## config.mk

```make
export PLATFORM = asap7
export DESIGN_NAME = rename_ctl
export DESIGN_NICKNAME = d
export VERILOG_FILES = /design/src/rtl/rename_ctl.sv
export SDC_FILE = /design/constraint.sdc
export NUM_CORES = 1
export LEC_CHECK = 0
export BUFFER_PORTS_ARGS = -buffer_cell BUFx2_ASAP7_75t_R
export CAP_MARGIN = 30
export CORE_ASPECT_RATIO = 1.1
export CORE_UTILIZATION = 30
export CORNER = TC
export CTS_CLUSTER_SIZE = 25
export DETAILED_ROUTE_END_ITERATION = 7
export SLEW_MARGIN = 20
export SYNTH_ARGS = -nofsm -noshare
export SYNTH_HDL_FRONTEND = slang
export SYNTH_SLANG_ARGS = --single-unit
```

## constraint.sdc

```tcl
# times in ps, capacitances in fF
create_clock -name clk -period 960 [get_ports clk]
set_input_delay 96 -clock clk [delete_from_list [all_inputs] [get_ports clk]]
set_output_delay 96 -clock clk [all_outputs]
set_load 3 [all_outputs]
```

## src/rtl/rename_ctl.sv

```systemverilog
// rename_ctl -- rename controller for the register alias table (RAT).
//
// Owns the physical tag free list (circular FIFO, reset to tags 0..NTAGS-1 in
// order) and hands the RAT one destination tag per rename. On a mispredict
// flush it walks every architectural register, force-setting each RAT entry
// from the retirement register file (ARF), then force-sets the flags entry and
// reinitialises the free list.
//
// Optional feature macro: RENAME_CTL_FREE_BYPASS_EN
//   When defined, a tag freed in the same cycle the free list is empty can be
//   handed straight to a rename.
//
// Ports:
//   clk, rst_n            clock (rising edge), async active-low reset
//   ren_valid/ren_ready   rename handshake
//   ren_has_res           rename writes a result register (allocates a tag)
//   ren_wr_flags          rename writes flags
//   ren_res_reg           destination architectural register
//   ren_tag               tag for this rename
//   tag_free_en/tag_free  retire returns a tag to the free list
//   flush_req             mispredict recovery request
//   flush_busy/flush_done recovery in progress / one-cycle completion pulse
//   arf_addr, arf_data    ARF read port (data one cycle after address)
//   arf_flags             committed flags
//   rat_*                 RAT write port (rename writes and force-sets)
module rename_ctl #(
    parameter int DATAW    = 32,
    parameter int TAGW     = 6,
    parameter int REGADDRW = 5,
    parameter int FLAGSW   = 4
) (
    input  logic                clk,
    input  logic                rst_n,
    input  logic                ren_valid,
    output logic                ren_ready,
    input  logic                ren_has_res,
    input  logic                ren_wr_flags,
    input  logic [REGADDRW-1:0] ren_res_reg,
    output logic [TAGW-1:0]     ren_tag,
    input  logic                tag_free_en,
    input  logic [TAGW-1:0]     tag_free,
    input  logic                flush_req,
    output logic                flush_busy,
    output logic                flush_done,
    output logic [REGADDRW-1:0] arf_addr,
    input  logic [DATAW-1:0]    arf_data,
    input  logic [FLAGSW-1:0]   arf_flags,
    output logic                rat_en,
    output logic [REGADDRW-1:0] rat_res_reg,
    output logic [TAGW-1:0]     rat_res_tag,
    output logic                rat_res_en,
    output logic                rat_flags_en,
    output logic                rat_force_set,
    output logic                rat_force_set_flags,
    output logic [DATAW-1:0]    rat_force_value
);

    localparam int NTAGS = 2 ** TAGW;
    localparam int NREGS = 2 ** REGADDRW;

    typedef enum logic [1:0] {
        S_IDLE,
        S_WALK,
        S_FLAGS,
        S_DONE
    } state_t;

    state_t              r_state;
    logic [TAGW-1:0]     r_fifo [NTAGS];
    logic [TAGW-1:0]     r_head;
    logic [TAGW-1:0]     r_tail;
    logic [TAGW:0]       r_count;
    logic [REGADDRW:0]   r_idx;     // walk step, 0..NREGS

    logic                w_idle;
    logic                w_empty;
    logic                w_full;
    logic                w_bypass;
    logic                w_ready;
    logic                w_fire;
    logic                w_alloc;
    logic                w_byp_use;
    logic                w_pop;
    logic                w_push;
    logic                w_walk_wr;
    logic [TAGW-1:0]     w_tag;

    assign w_idle  = (r_state == S_IDLE);
    assign w_empty = (r_count == '0);
    assign w_full  = (r_count == (TAGW+1)'(NTAGS));

`ifdef RENAME_CTL_FREE_BYPASS_EN
    // Empty list but a tag is being returned right now: offer it directly.
    assign w_bypass = w_idle & w_empty & tag_free_en;
`else
    assign w_bypass = 1'b0;
`endif

    // A flush request wins over a rename in the same cycle.
    assign w_ready   = w_idle & ~flush_req & (~w_empty | w_bypass);
    assign w_fire    = ren_valid & w_ready;
    assign w_alloc   = w_fire & ren_has_res;
    assign w_byp_use = w_bypass & w_alloc;
    // Flags-only renames peek at the head tag without consuming it.
    assign w_pop     = w_alloc & ~w_byp_use;
    // A full list can still take a push when the same cycle pops (slot reuse).
    assign w_push    = w_idle & tag_free_en & ~w_byp_use & (~w_full | w_pop);
    assign w_tag     = w_bypass ? tag_free : r_fifo[r_head];

    // Walk step k>=1 writes register k-1 with the ARF data read in step k-1.
    assign w_walk_wr = (r_state == S_WALK) & (r_idx != '0);

    assign ren_ready           = w_ready;
    assign ren_tag             = w_tag;
    assign rat_res_tag         = w_tag;
    assign rat_res_en          = w_alloc;
    assign rat_flags_en        = w_fire & ren_wr_flags;
    assign rat_en              = w_alloc | w_walk_wr;
    assign rat_force_set       = w_walk_wr;
    assign rat_force_set_flags = (r_state == S_FLAGS);
    assign flush_busy          = ~w_idle;
    assign flush_done          = (r_state == S_DONE);
    // Last walk step (idx==NREGS) wraps the low bits to 0; no read is needed there.
    assign arf_addr            = (r_state == S_WALK) ? r_idx[REGADDRW-1:0] : '0;

    always_comb begin
        rat_res_reg = '0;
        if (w_idle) begin
            rat_res_reg = ren_res_reg;
        end else if (w_walk_wr) begin
            // idx==NREGS has zero low bits, so the subtraction wraps to NREGS-1.
            rat_res_reg = r_idx[REGADDRW-1:0] - 1'b1;
        end
    end

    always_comb begin
        rat_force_value = '0;
        if (w_walk_wr) begin
            rat_force_value = arf_data;
        end else if (r_state == S_FLAGS) begin
            rat_force_value = {{(DATAW-FLAGSW){1'b0}}, arf_flags};
        end
    end

    always_ff @(posedge clk or negedge rst_n) begin
        if (!rst_n) begin
            r_state <= S_IDLE;
            r_head  <= '0;
            r_tail  <= '0;
            r_count <= (TAGW+1)'(NTAGS);
            r_idx   <= '0;
            for (int i = 0; i < NTAGS; i++) begin
                r_fifo[i] <= TAGW'(i);
            end
        end else begin
            case (r_state)
                S_IDLE: begin
                    if (w_push) begin
                        r_fifo[r_tail] <= tag_free;
                        r_tail         <= r_tail + 1'b1;
                    end
                    if (w_pop) begin
                        r_head <= r_head + 1'b1;
                    end
                    r_count <= r_count + {{TAGW{1'b0}}, w_push} - {{TAGW{1'b0}}, w_pop};
                    if (flush_req) begin
                        r_state <= S_WALK;
                        r_idx   <= '0;
                    end
                end
                S_WALK: begin
                    r_idx <= r_idx + 1'b1;
                    if (r_idx == (REGADDRW+1)'(NREGS)) begin
                        r_state <= S_FLAGS;
                    end
                end
                S_FLAGS: begin
                    r_state <= S_DONE;
                end
                S_DONE: begin
                    // Every in-flight tag died with the flush: rebuild the full list.
                    r_head  <= '0;
                    r_tail  <= '0;
                    r_count <= (TAGW+1)'(NTAGS);
                    for (int i = 0; i < NTAGS; i++) begin
                        r_fifo[i] <= TAGW'(i);
                    end
                    r_state <= S_IDLE;
                end
                default: begin
                    r_state <= S_IDLE;
                end
            endcase
        end
    end

endmodule

```

==> results of run 1 <==
per-stage QoR:
stage | std cells | hold slack, ps | instance area, um^2 | setup WS, ps
2_1_floorplan | 3033 | 68.4 | 375 | 514
3_3_place_gp | 3240 | 70.8 | 374 | 326
3_5_place_dp | 3244 | 71.3 | 375 | 332
4_1_cts | 3285 | 3.70 | 385 | 220
5_1_grt | 3291 | 2.17 | 387 | 185
6_report | 3291 | 4.96 | 387 | 189
layer usage:
layer	vias to the layer above	share of wire [%]
M1	9193	-
M2	15300	37
M3	2011	50
M4	194	11
M5	0	2.5
M6	0	0
M7	-	0
power by group through the flow:
stage / clock network (mW) / logic, mW / registers, mW
3_5_place_dp: 0 / 0.691 / 0.525
3_3_place_gp: 0 / 0.688 / 0.527
4_1_cts: 0.393 / 0.692 / 0.516
6_report: 0.391 / 0.704 / 0.516
2_1_floorplan: 0 / 0.581 / 0.504
5_1_grt: 0.406 / 0.731 / 0.519
placed cells by master (no fill, tap or decap), types with 21 or more instances in the layout:
| master | count |
|---|---|
| NAND2x1 | 505 |
| DFFASRHQNx1 | 411 |
| TIEHIx1 | 411 |
| OA211x2 | 389 |
| AO21x1 | 243 |
| INVx1 | 204 |
| OR2x2 | 150 |
| BUFx2 | 115 |
| OR3x1 | 91 |
| AND3x1 | 89 |
| AND2x2 | 60 |
| AO221x1 | 48 |
| OR4x1 | 36 |
| NOR2x1 | 27 |
| OAI21x1 | 25 |
| BUFx16f | 23 |
| BUFx3 | 21 |
area by class of cell:
class                   count  area, um^2
flip-flops and latches    411         156
clock inverters             9        1.41
repair buffers            155        14.8
clock buffers              32        8.70
fillers                  5507         792
inverters                 208        9.20
well taps                 333        9.71
multi-input cells        1732         170
tie cells                 411        18.0
worst min-delay path by stage:
stage | start | endpoint | depth (start not counted)
2_1_floorplan | r_fifo[89] | r_fifo[89] | 2
4_1_cts | rst_n | r_state[1] | 1
6_report | rst_n | r_state[1] | 1
3_3_place_gp | r_fifo[89] | r_fifo[89] | 2
3_5_place_dp | r_fifo[89] | r_fifo[89] | 2
5_1_grt | rst_n | r_state[1] | 1
logic make-up after synthesis:
group / after synthesis / share of synthesized area, %
buf+inv: 479 / 8.70
flops: 411 / 43.7
fa+ha+maj: 1 / 0.0572
xor+xnor: 9 / 0.405
simple gates: 976 / 24.3
other cells: 1 / 0.0123
compound gates: 746 / 22.9
critical path, cell delays in order, from the launching register on:
cell,delay [ps]
DFFASRHQNx1,127
BUFx10,64
BUFx24,52
OA211x2,88
OR3x1,30
OA211x2,36
OA33x2,45
AND2x2,26
BUFx2,25
flip-flops by register name, indices dropped and copies added (netlist names):
name,count
r_fifo,384
r_count,7
r_head,6
r_idx,6
r_tail,6
r_state,2
==> qor.csv, run 1 <==
stage,metric,value,unit
power_and_ir_drop,total internal power,0.979,mW
route,DR pass1 iterations,5,
sta,Setup Skew,11.6,ps
critical_path,end point of the critical path,ren_tag[1],
global_routing,Global Route M2 Usage,20.3,%
yosys,most used flip-flop cell after synthesis,DFFASRHQNx1,
route,initial DRC count,790,
global_routing,largest net degree at the start of global routing,172,
critical_path,R2R Setup Slk,429,ps
route,drt drc,0,
route,Routed WL,9.53,mm
sta,final cycle utilization of the critical path,80.3,%
global_routing,first-pass GRT wire length,14.0,mm
placement,GP Congestion,0.575,
power_and_ir_drop,Logic pwr share,43.7,%
route,Routed M2 length,3.54,mm
yosys,sequential share of the synthesized area,43.7,%
global_routing,vias in the first global route,22300,
route,Via density,8.10,
critical_path,crit path from,r_head[0],
floorplan,Boundary Pins,116,
power_and_ir_drop,clock share of power,24.3,%
floorplan,die area,0.00133,mm^2
critical_path,"Data arrival, critical path",675,ps
route,M3 WL,4.76,mm
clock_network,CTS tree,done,
sta,max-slew violations,0,
yosys,leading post-synthesis cells by cell area,"DFFASRHQNx1 44%, OA211x2 13%, NAND2x1 12%",
clock_network,hold_buf cts,0,
clock_network,CTS buffer count,24,
power_and_ir_drop,sequential power share,32.0,%
yosys,"top cells by count, synth","505 x NAND2x1, 411 x DFFASRHQNx1, 389 x OA211x2",
yosys,Synth Instances,2623,
layout,fin util,32.9,%
sta,Final Critical Period,771,ps
critical_path,worst r2r path cells,7,
worst_hold_path,hold crit path type,in -> async,
clock_network,H-tree Lvls,1,
yosys,Async SR Flop Fraction,100,%
run,Max Cap Viol,0,
yosys,Synth top area share,43.7,%
layout,synth-to-layout area growth,8.61,%
layout,ratio of cells with drive above 1 in the final layout,28.2,%
critical_path,largest fanout on the critical path,90,
floorplan,core box area,0.00118,mm^2
layout,nets,2998,
power_and_ir_drop,Psw,0.632,mW
global_routing,total grt overflow,0,
critical_path,Worst setup SP type,register,
placement,PortBufs,115,
clock_network,root buf cell,BUFx8,
critical_path,Worst R2R End,r_fifo[303],
power_and_ir_drop,total power,1.61,mW
critical_path,FF-to-FF Start,r_state[1],
power_and_ir_drop,switching fraction of total power,39.2,%
power_and_ir_drop,power per cell area,4160,mW/mm^2
route,WL/cell,2.90,um
layout,Ant. Diodes,0,
yosys,largest area contributor in the netlist,DFFASRHQNx1,
sta,Final Hold Vio Count,0,
yosys,Synth Register Bits,411,
placement,dpl hpwl,5.73,mm
route,remaining antenna violation count after routing,0,
floorplan,Chip Width,34.9,um
critical_path,critical path data required time,864,ps
yosys,synth unique cells,35,
yosys,"Cell Area, Synth",357,um^2
critical_path,Critical Path End Type,output port,
sta,fmax,1300,MHz
floorplan,Die Y,38.2,um
floorplan,Site Rows,133,
clock_network,number of gates resized after cts,0,
sta,setup TNS,0,ps
global_routing,GRT busiest layer,M2,
sta,Tightest Pin Transition,263,ps
global_routing,aggregate global-route resource usage,8.32,%
yosys,"count leader, synth",NAND2x1,
power_and_ir_drop,static leakage,314,nW
clock_network,clk slew on worst S/H paths,17,ps
yosys,Syn Area/Cell,0.136,um^2
route,vias,26700,
sta,"Setup violations, final",0,
floorplan,Initial Utilization,30.3,%
clock_network,Clock Latency Late Sink,102,ps
status,status,"finished, final reports clean",
clock_network,Bufs on Longest Clock Path,3,
critical_path,crit path kind,reg -> out,
route,WL M4,1.01,mm
global_routing,M3 usage,17.2,%
global_routing,M4 GRT Util,1.47,%
power_and_ir_drop,Worst VDD drop,1.77,mV
sta,slew margin rel.,17.9,%
sta,RSZ-0062 raised after global routing,false,
yosys,Synth warnings,1,
clock_network,TritonCTS sink count,411,
clock_network,post-CTS setup buffer count,0,
Note: power is estimated with default switching activity, not from simulation.
==> run 2, diff against run 1 <==
==> constraint.sdc (replaced) <==
# times in ps, capacitances in fF
create_clock -name clk -period 700 [get_ports clk]
set_input_delay 70 -clock clk [delete_from_list [all_inputs] [get_ports clk]]
set_output_delay 70 -clock clk [all_outputs]
set_load 3 [all_outputs]
==> qor.csv, run 2 (synthesized netlist as in run 1, its figures left out) <==
stage,metric,value,unit,change
route,Via density,7.97,,was 8.10
critical_path,R2R Setup Slk,197,ps,was 429 ps
critical_path,largest fanout on the critical path,69,,was 90
clock_network,Bufs on Longest Clock Path,3,,unchanged
layout,ratio of cells with drive above 1 in the final layout,28.1,%,was 28.2%
worst_hold_path,hold endpoint,r_state[0],,
route,initial DRC count,730,,was 790
route,M3 WL,4.67,mm,was 4.76 mm
clock_network,root buf cell,BUFx8,,unchanged
floorplan,die area,0.00133,mm^2,unchanged
critical_path,CP cell instances,BUFx10 -> BUFx24 -> BUFx24 -> OA211x2 -> OR3x1 -> OA211x2 -> OA33x2 -> OR3x1 -> BUFx2,,was BUFx10 -> BUFx24 -> OA211x2 -> OR3x1 -> OA211x2 -> OA33x2 -> AND2x2 -> BUFx2
critical_path,Worst R2R End,r_count[4],,was r_fifo[303]
layout,Biggest register,r_fifo,,unchanged
sta,final cycle utilization of the critical path,88.7,%,
clock_network,post-CTS setup buffer count,0,,unchanged
placement,Inst Count DP,3241,,"was 3,244"
route,DR pass1 iterations,4,,was 5
power_and_ir_drop,Worst VDD drop,2.60,mV,was 1.77 mV
clock_network,clk slew on worst S/H paths,17,ps,about the same
sta,Tightest Pin Transition,284,ps,was 263 ps
layout,filler instances,5470,,"was 5,507"
critical_path,largest stage delay on the critical path,71,ps,was 127 ps
layout,nets,2996,,"was 2,998"
sta,"Setup violations, final",0,,unchanged
floorplan,Boundary Pins,116,,unchanged
clock_network,CTS buffer count,24,,unchanged
route,vias,26200,,"was 26,700"
floorplan,Chip Width,34.9,um,unchanged
clock_network,hold_buf cts,3,,was 0
sta,Final Critical Period,621,ps,
clock_network,H-tree Lvls,1,,unchanged
route,Routed WL,9.27,mm,was 9.53 mm
critical_path,worst r2r path cells,12,,was 7
worst_hold_path,min-delay src,flush_req,,
sta,fmax,1610,MHz,
critical_path,"CP delay by family, top",compound AO/OA/AOI/OAI gates,,unchanged
floorplan,Site Rows,133,,unchanged
layout,final non-filler cell total,3290,,"was 3,291"
placement,PortBufs,115,,unchanged
critical_path,Critical Path End Type,output port,,unchanged
power_and_ir_drop,clock share of power,24.6,%,was 24.3%
route,drt drc,0,,unchanged
route,WL M4,849,um,was 1.01 mm
sta,RSZ-0062 raised after global routing,false,,unchanged
clock_network,Clock Latency Late Sink,99,ps,was 102 ps
global_routing,first-pass GRT wire length,13.6,mm,was 14.0 mm
sta,max-slew violations,0,,unchanged
critical_path,FF-to-FF Start,r_state[0],,was r_state[1]
placement,Area after DPL,375,um^2,about the same
power_and_ir_drop,Psw,0.856,mW,was 0.632 mW
worst_hold_path,number of instances on the worst hold path,2,,
layout,max reg flops,384,,unchanged
critical_path,"Data arrival, critical path",551,ps,was 675 ps
critical_path,Worst setup SP type,register,,unchanged
critical_path,crit path from,r_head[1],,was r_head[0]
layout,"commonest non-fill, non-tap cells in the layout","505 x NAND2x1, 411 x DFFASRHQNx1, 411 x TIEHIx1, 389 x OA211x2, 243 x AO21x1",,unchanged
route,Routed M2 length,3.42,mm,was 3.54 mm
critical_path,critical path data required time,630,ps,was 864 ps
global_routing,total grt overflow,0,,unchanged
critical_path,CP Buf/Inv Count,4,,was 3
sta,setup TNS,0,ps,unchanged
power_and_ir_drop,Logic pwr share,43.8,%,was 43.7%
sta,slew margin rel.,11.3,%,was 17.9%
power_and_ir_drop,static leakage,313,nW,was 314 nW
placement,GP Congestion,0.579,,was 0.575
sta,Setup Skew,10.5,ps,was 11.6 ps
route,WL/cell,2.82,um,was 2.90 um
layout,Largest regs,"r_fifo x384, r_count x7",,unchanged
placement,dpl hpwl,5.43,mm,was 5.73 mm
run,Max Cap Viol,0,,unchanged
layout,synth-to-layout area growth,8.43,%,was 8.61%
sta,Worst Hold Slack,7.43,ps,was 4.96 ps
power_and_ir_drop,switching fraction of total power,38.6,%,was 39.2%
power_and_ir_drop,sequential power share,31.7,%,was 32.0%
layout,Ant. Diodes,0,,unchanged
route,remaining antenna violation count after routing,0,,unchanged
layout,"commonest non-fill, non-tap cell in the layout",NAND2x1,,unchanged
global_routing,aggregate global-route resource usage,8.08,%,was 8.32%
clock_network,CTS tree,done,,unchanged
layout,fin util,32.8,%,was 32.9%
status,status,"finished, final reports clean",,unchanged
global_routing,largest net degree at the start of global routing,201,,was 172
sta,Final Hold Vio Count,0,,unchanged
clock_network,TritonCTS sink count,411,,unchanged
floorplan,core box area,0.00118,mm^2,unchanged
worst_hold_path,hold crit path type,in -> reg,,was in -> async
floorplan,Initial Utilization,30.3,%,unchanged
critical_path,crit path kind,reg -> out,,unchanged
power_and_ir_drop,power per cell area,5720,mW/mm^2,was 4160 mW/mm^2
global_routing,vias in the first global route,22200,,"was 22,300"
clock_network,number of gates resized after cts,0,,unchanged
power_and_ir_drop,total internal power,1.36,mW,was 0.979 mW
layout,Final Instance Area,387,um^2,about the same
floorplan,Die Y,38.2,um,unchanged
critical_path,slowest CP cell,OA211x2,,was DFFASRHQNx1
==> run 2: cell types whose count changed in the layout (fill, tap and decap cells not counted), sizes merged <==
| cell | before | now |
|---|---|---|
| CKINVDC | 2 | 0 |
| INV | 215 | 216 |
==> run 2: area by class of cell <==
type / instances / area, um^2 / area share [%]
Tap cell: 333 / 9.71 / 2.51
Clock inverter: 8 / 0.714 / 0.185
Inverter: 208 / 9.20 / 2.38
Clock buffer: 34 / 9.27 / 2.40
Tie cell: 411 / 18.0 / 4.65
Multi-Input combinational cell: 1732 / 170 / 43.9
Sequential cell: 411 / 156 / 40.3
Timing Repair Buffer: 153 / 14.3 / 3.69
==> run 2: metrics by stage <==
stage	total power, mW	worst slack (ps)
after global placement	1.66	199
final	2.21	78.9
after CTS	2.20	99.0
after detailed placement	1.66	200
after floorplan	1.49	254
after global routing	2.28	49.3
==> run 2: worst max-delay path by stage <==
stage	end	slack, ps	depth (start not counted)
3_3_place_gp	r_count[4]	199	12
5_1_grt	rat_res_tag[3]	49	9
2_1_floorplan	r_count[4]	254	12
4_1_cts	rat_res_tag[4]	99	7
3_5_place_dp	r_count[4]	200	12
6_report	rat_res_tag[3]	79	9
==> run 2: per-layer routing <==
metal | up-vias | share of wire, % | GRT usage [%]
M1 | 9190 | - | -
M2 | 15000 | 37 | 19.1
M3 | 1752 | 50 | 16.9
M4 | 232 | 9.2 | 1.27
M5 | 2 | 3.6 | 2.04
M6 | 2 | 0 | 0
M7 | - | 0.022 | 0
==> run 2: power by group through the flow <==
stage	sequential, mW	combinational, mW	clock [mW]
finish	0.701	0.969	0.544
CTS	0.702	0.950	0.547
global route	0.706	1.01	0.566
global placement	0.714	0.945	0
floorplan	0.691	0.797	0
detailed placement	0.714	0.947	0
==> run 3, diff against run 2 <==
--- a/config.mk
+++ b/config.mk
@@ -8,10 +8,11 @@
 export BUFFER_PORTS_ARGS = -buffer_cell BUFx2_ASAP7_75t_R
 export CAP_MARGIN = 30
 export CORE_ASPECT_RATIO = 1.1
-export CORE_UTILIZATION = 30
+export CORE_UTILIZATION = 56
 export CORNER = TC
 export CTS_CLUSTER_SIZE = 25
 export DETAILED_ROUTE_END_ITERATION = 7
+export PLACE_DENSITY = 0.78
 export SLEW_MARGIN = 20
 export SYNTH_ARGS = -nofsm -noshare
 export SYNTH_HDL_FRONTEND = slang
==> qor.csv, run 3 (synthesized netlist as in run 1, its figures left out) <==
stage,metric,value,unit,change
status,status,"finished, final reports clean",,unchanged
floorplan,Boundary Pins,116,,unchanged
sta,slew margin rel.,12.4,%,was 11.3%
clock_network,CTS buffer count,23,,was 24
sta,Tightest Pin Transition,280,ps,was 284 ps
sta,RSZ-0062 raised after global routing,false,,unchanged
route,Via density,8.43,,was 7.97
clock_network,root buf cell,BUFx8,,unchanged
clock_network,clk slew on worst S/H paths,19,ps,was 17 ps
sta,Final Hold Vio Count,0,,unchanged
route,WL M4,1.30,mm,was 849 um
sta,setup TNS,0,ps,unchanged
sta,final cycle utilization of the critical path,93.3,%,was 88.7%
sta,Final Critical Period,653,ps,was 621 ps
clock_network,Bufs on Longest Clock Path,3,,unchanged
route,drt drc,0,,unchanged
run,Max Cap Viol,0,,unchanged
sta,"Setup violations, final",0,,unchanged
critical_path,crit path kind,reg -> out,,unchanged
route,M3 WL,4.39,mm,was 4.67 mm
placement,dpl hpwl,5.10,mm,was 5.43 mm
global_routing,largest net degree at the start of global routing,171,,was 201
route,Routed M2 length,2.69,mm,was 3.42 mm
route,Routed WL,8.56,mm,was 9.27 mm
global_routing,vias in the first global route,23200,,"was 22,200"
layout,ratio of cells with drive above 1 in the final layout,28.1,%,about the same
floorplan,die area,742,um^2,was 0.00133 mm^2
critical_path,worst r2r path cells,12,,unchanged
worst_hold_path,hold crit path type,in -> reg,,unchanged
layout,fin util,60.6,%,was 32.8%
global_routing,first-pass GRT wire length,13.1,mm,was 13.6 mm
route,remaining antenna violation count after routing,0,,unchanged
worst_hold_path,min-delay src,flush_req,,unchanged
placement,Inst Count DP,3102,,"was 3,241"
critical_path,crit path from,r_head[0],,was r_head[1]
floorplan,Die Y,28.5,um,was 38.2 um
layout,"commonest non-fill, non-tap cell in the layout",NAND2x1,,unchanged
layout,max reg flops,384,,unchanged
layout,"commonest non-fill, non-tap cells in the layout","505 x NAND2x1, 411 x DFFASRHQNx1, 411 x TIEHIx1, 389 x OA211x2, 243 x AO21x1",,unchanged
route,vias,26600,,"was 26,200"
global_routing,total grt overflow,0,,unchanged
critical_path,largest fanout on the critical path,96,,was 69
layout,Ant. Diodes,0,,unchanged
sta,max-slew violations,0,,unchanged
floorplan,Site Rows,97,,was 133
placement,GP Congestion,0.580,,was 0.579
sta,fmax,1530,MHz,was 1610 MHz
power_and_ir_drop,static leakage,310,nW,was 313 nW
critical_path,Critical Path End Type,output port,,unchanged
layout,Final Instance Area,382,um^2,was 387 um^2
floorplan,core box area,629,um^2,was 0.00118 mm^2
critical_path,Worst setup SP type,register,,unchanged
floorplan,Initial Utilization,56.7,%,was 30.3%
power_and_ir_drop,total power,2.15,mW,was 2.21 mW
clock_network,Clock Latency Late Sink,96,ps,was 99 ps
placement,PortBufs,115,,unchanged
worst_hold_path,number of instances on the worst hold path,2,,unchanged
floorplan,Chip Width,26.1,um,was 34.9 um
layout,Largest regs,"r_fifo x384, r_count x7",,unchanged
layout,nets,2997,,"was 2,996"
critical_path,R2R Setup Slk,193,ps,was 197 ps
layout,final non-filler cell total,3152,,"was 3,290"
power_and_ir_drop,power per cell area,5650,mW/mm^2,was 5720 mW/mm^2
clock_network,TritonCTS sink count,411,,unchanged
layout,filler instances,3229,,"was 5,470"
power_and_ir_drop,Worst VDD drop,2.61,mV,was 2.60 mV
route,DR pass1 iterations,7,,was 4
layout,Biggest register,r_fifo,,unchanged
global_routing,aggregate global-route resource usage,13.6,%,was 8.08%
critical_path,FF-to-FF Start,r_state[0],,unchanged
sta,Setup Skew,10.3,ps,was 10.5 ps
critical_path,critical path data required time,630,ps,about the same
clock_network,post-CTS setup buffer count,0,,unchanged
critical_path,Worst R2R End,r_count[4],,unchanged
worst_hold_path,hold endpoint,r_state[0],,unchanged
clock_network,CTS tree,done,,unchanged
critical_path,"Data arrival, critical path",583,ps,was 551 ps
route,WL/cell,2.72,um,was 2.82 um
layout,synth-to-layout area growth,7.00,%,was 8.43%
clock_network,H-tree Lvls,1,,unchanged
placement,Area after DPL,370,um^2,was 375 um^2
route,initial DRC count,998,,was 730
==> run 3: changes by cell type in the layout (fill, tap and decap cells not counted) <==
cell,change
INVx2,-1
INVx4,-1
BUFx3,+4
BUFx8,-1
INVx3,+2
BUFx2,+2
BUFx24,-2
BUFx10,-2
INVx6,-1
INVx1,+1
==> run 3: worst max-delay path by stage <==
stage                      to  slack, ps
4_1_cts            ren_tag[2]        100
3_3_place_gp       r_count[4]        209
5_1_grt            ren_tag[3]         56
3_5_place_dp       r_count[4]        202
6_report       rat_res_tag[3]         47
2_1_floorplan      r_count[4]        254
==> run 3: cell type report <==
class	count	area (um^2)	area share [%]
inverter	208	9.19	2.41
timing repair buffer	155	14.0	3.66
sequential	411	156	40.8
clock inverter	8	0.656	0.172
tie	411	18.0	4.71
multi-input combinational	1732	170	44.5
clock buffer	33	8.60	2.25
tap	194	5.66	1.48
==> run 3: repair_timing <==
action / CTS / global route
resized for setup: 0 / 0
hold buffers: 3 / 0
hold endpoints to repair: 33 / 0
==> run 3: critical path: stages, from the launching register on <==
cell         delay, ps
DFFASRHQNx1        102
BUFx10              54
OA211x2             68
OR3x1               37
OA211x2             40
OA33x2              38
OR3x1               38
BUFx2               30
==> run 3: where the power goes <==
part / switching, mW / internal [mW] / leakage (nW) / total [mW]
clock: 0.248 / 0.261 / 14.0 / 0.509
sequential: 0.0630 / 0.641 / 70.4 / 0.704
combinational: 0.519 / 0.422 / 225 / 0.941
==> run 3: per-stage QoR <==
stage / hold WS, ps / setup WS, ps
6_report: 6.53 / 47.2
3_5_place_dp: 70.3 / 202
2_1_floorplan: 43.3 / 254
4_1_cts: 5.38 / 100
5_1_grt: 3.65 / 56.4
3_3_place_gp: 71.1 / 209
==> run 3: layer usage <==
metal / part of all wire (%) / up-vias / GRT usage, %
M7: 0 / - / 0
M6: 0.047 / 0 / 0
M5: 2.2 / 4 / 1.76
M4: 15 / 200 / 3.01
M3: 51 / 2478 / 28.6
M2: 31 / 14700 / 33.3
M1: - / 9192 / -
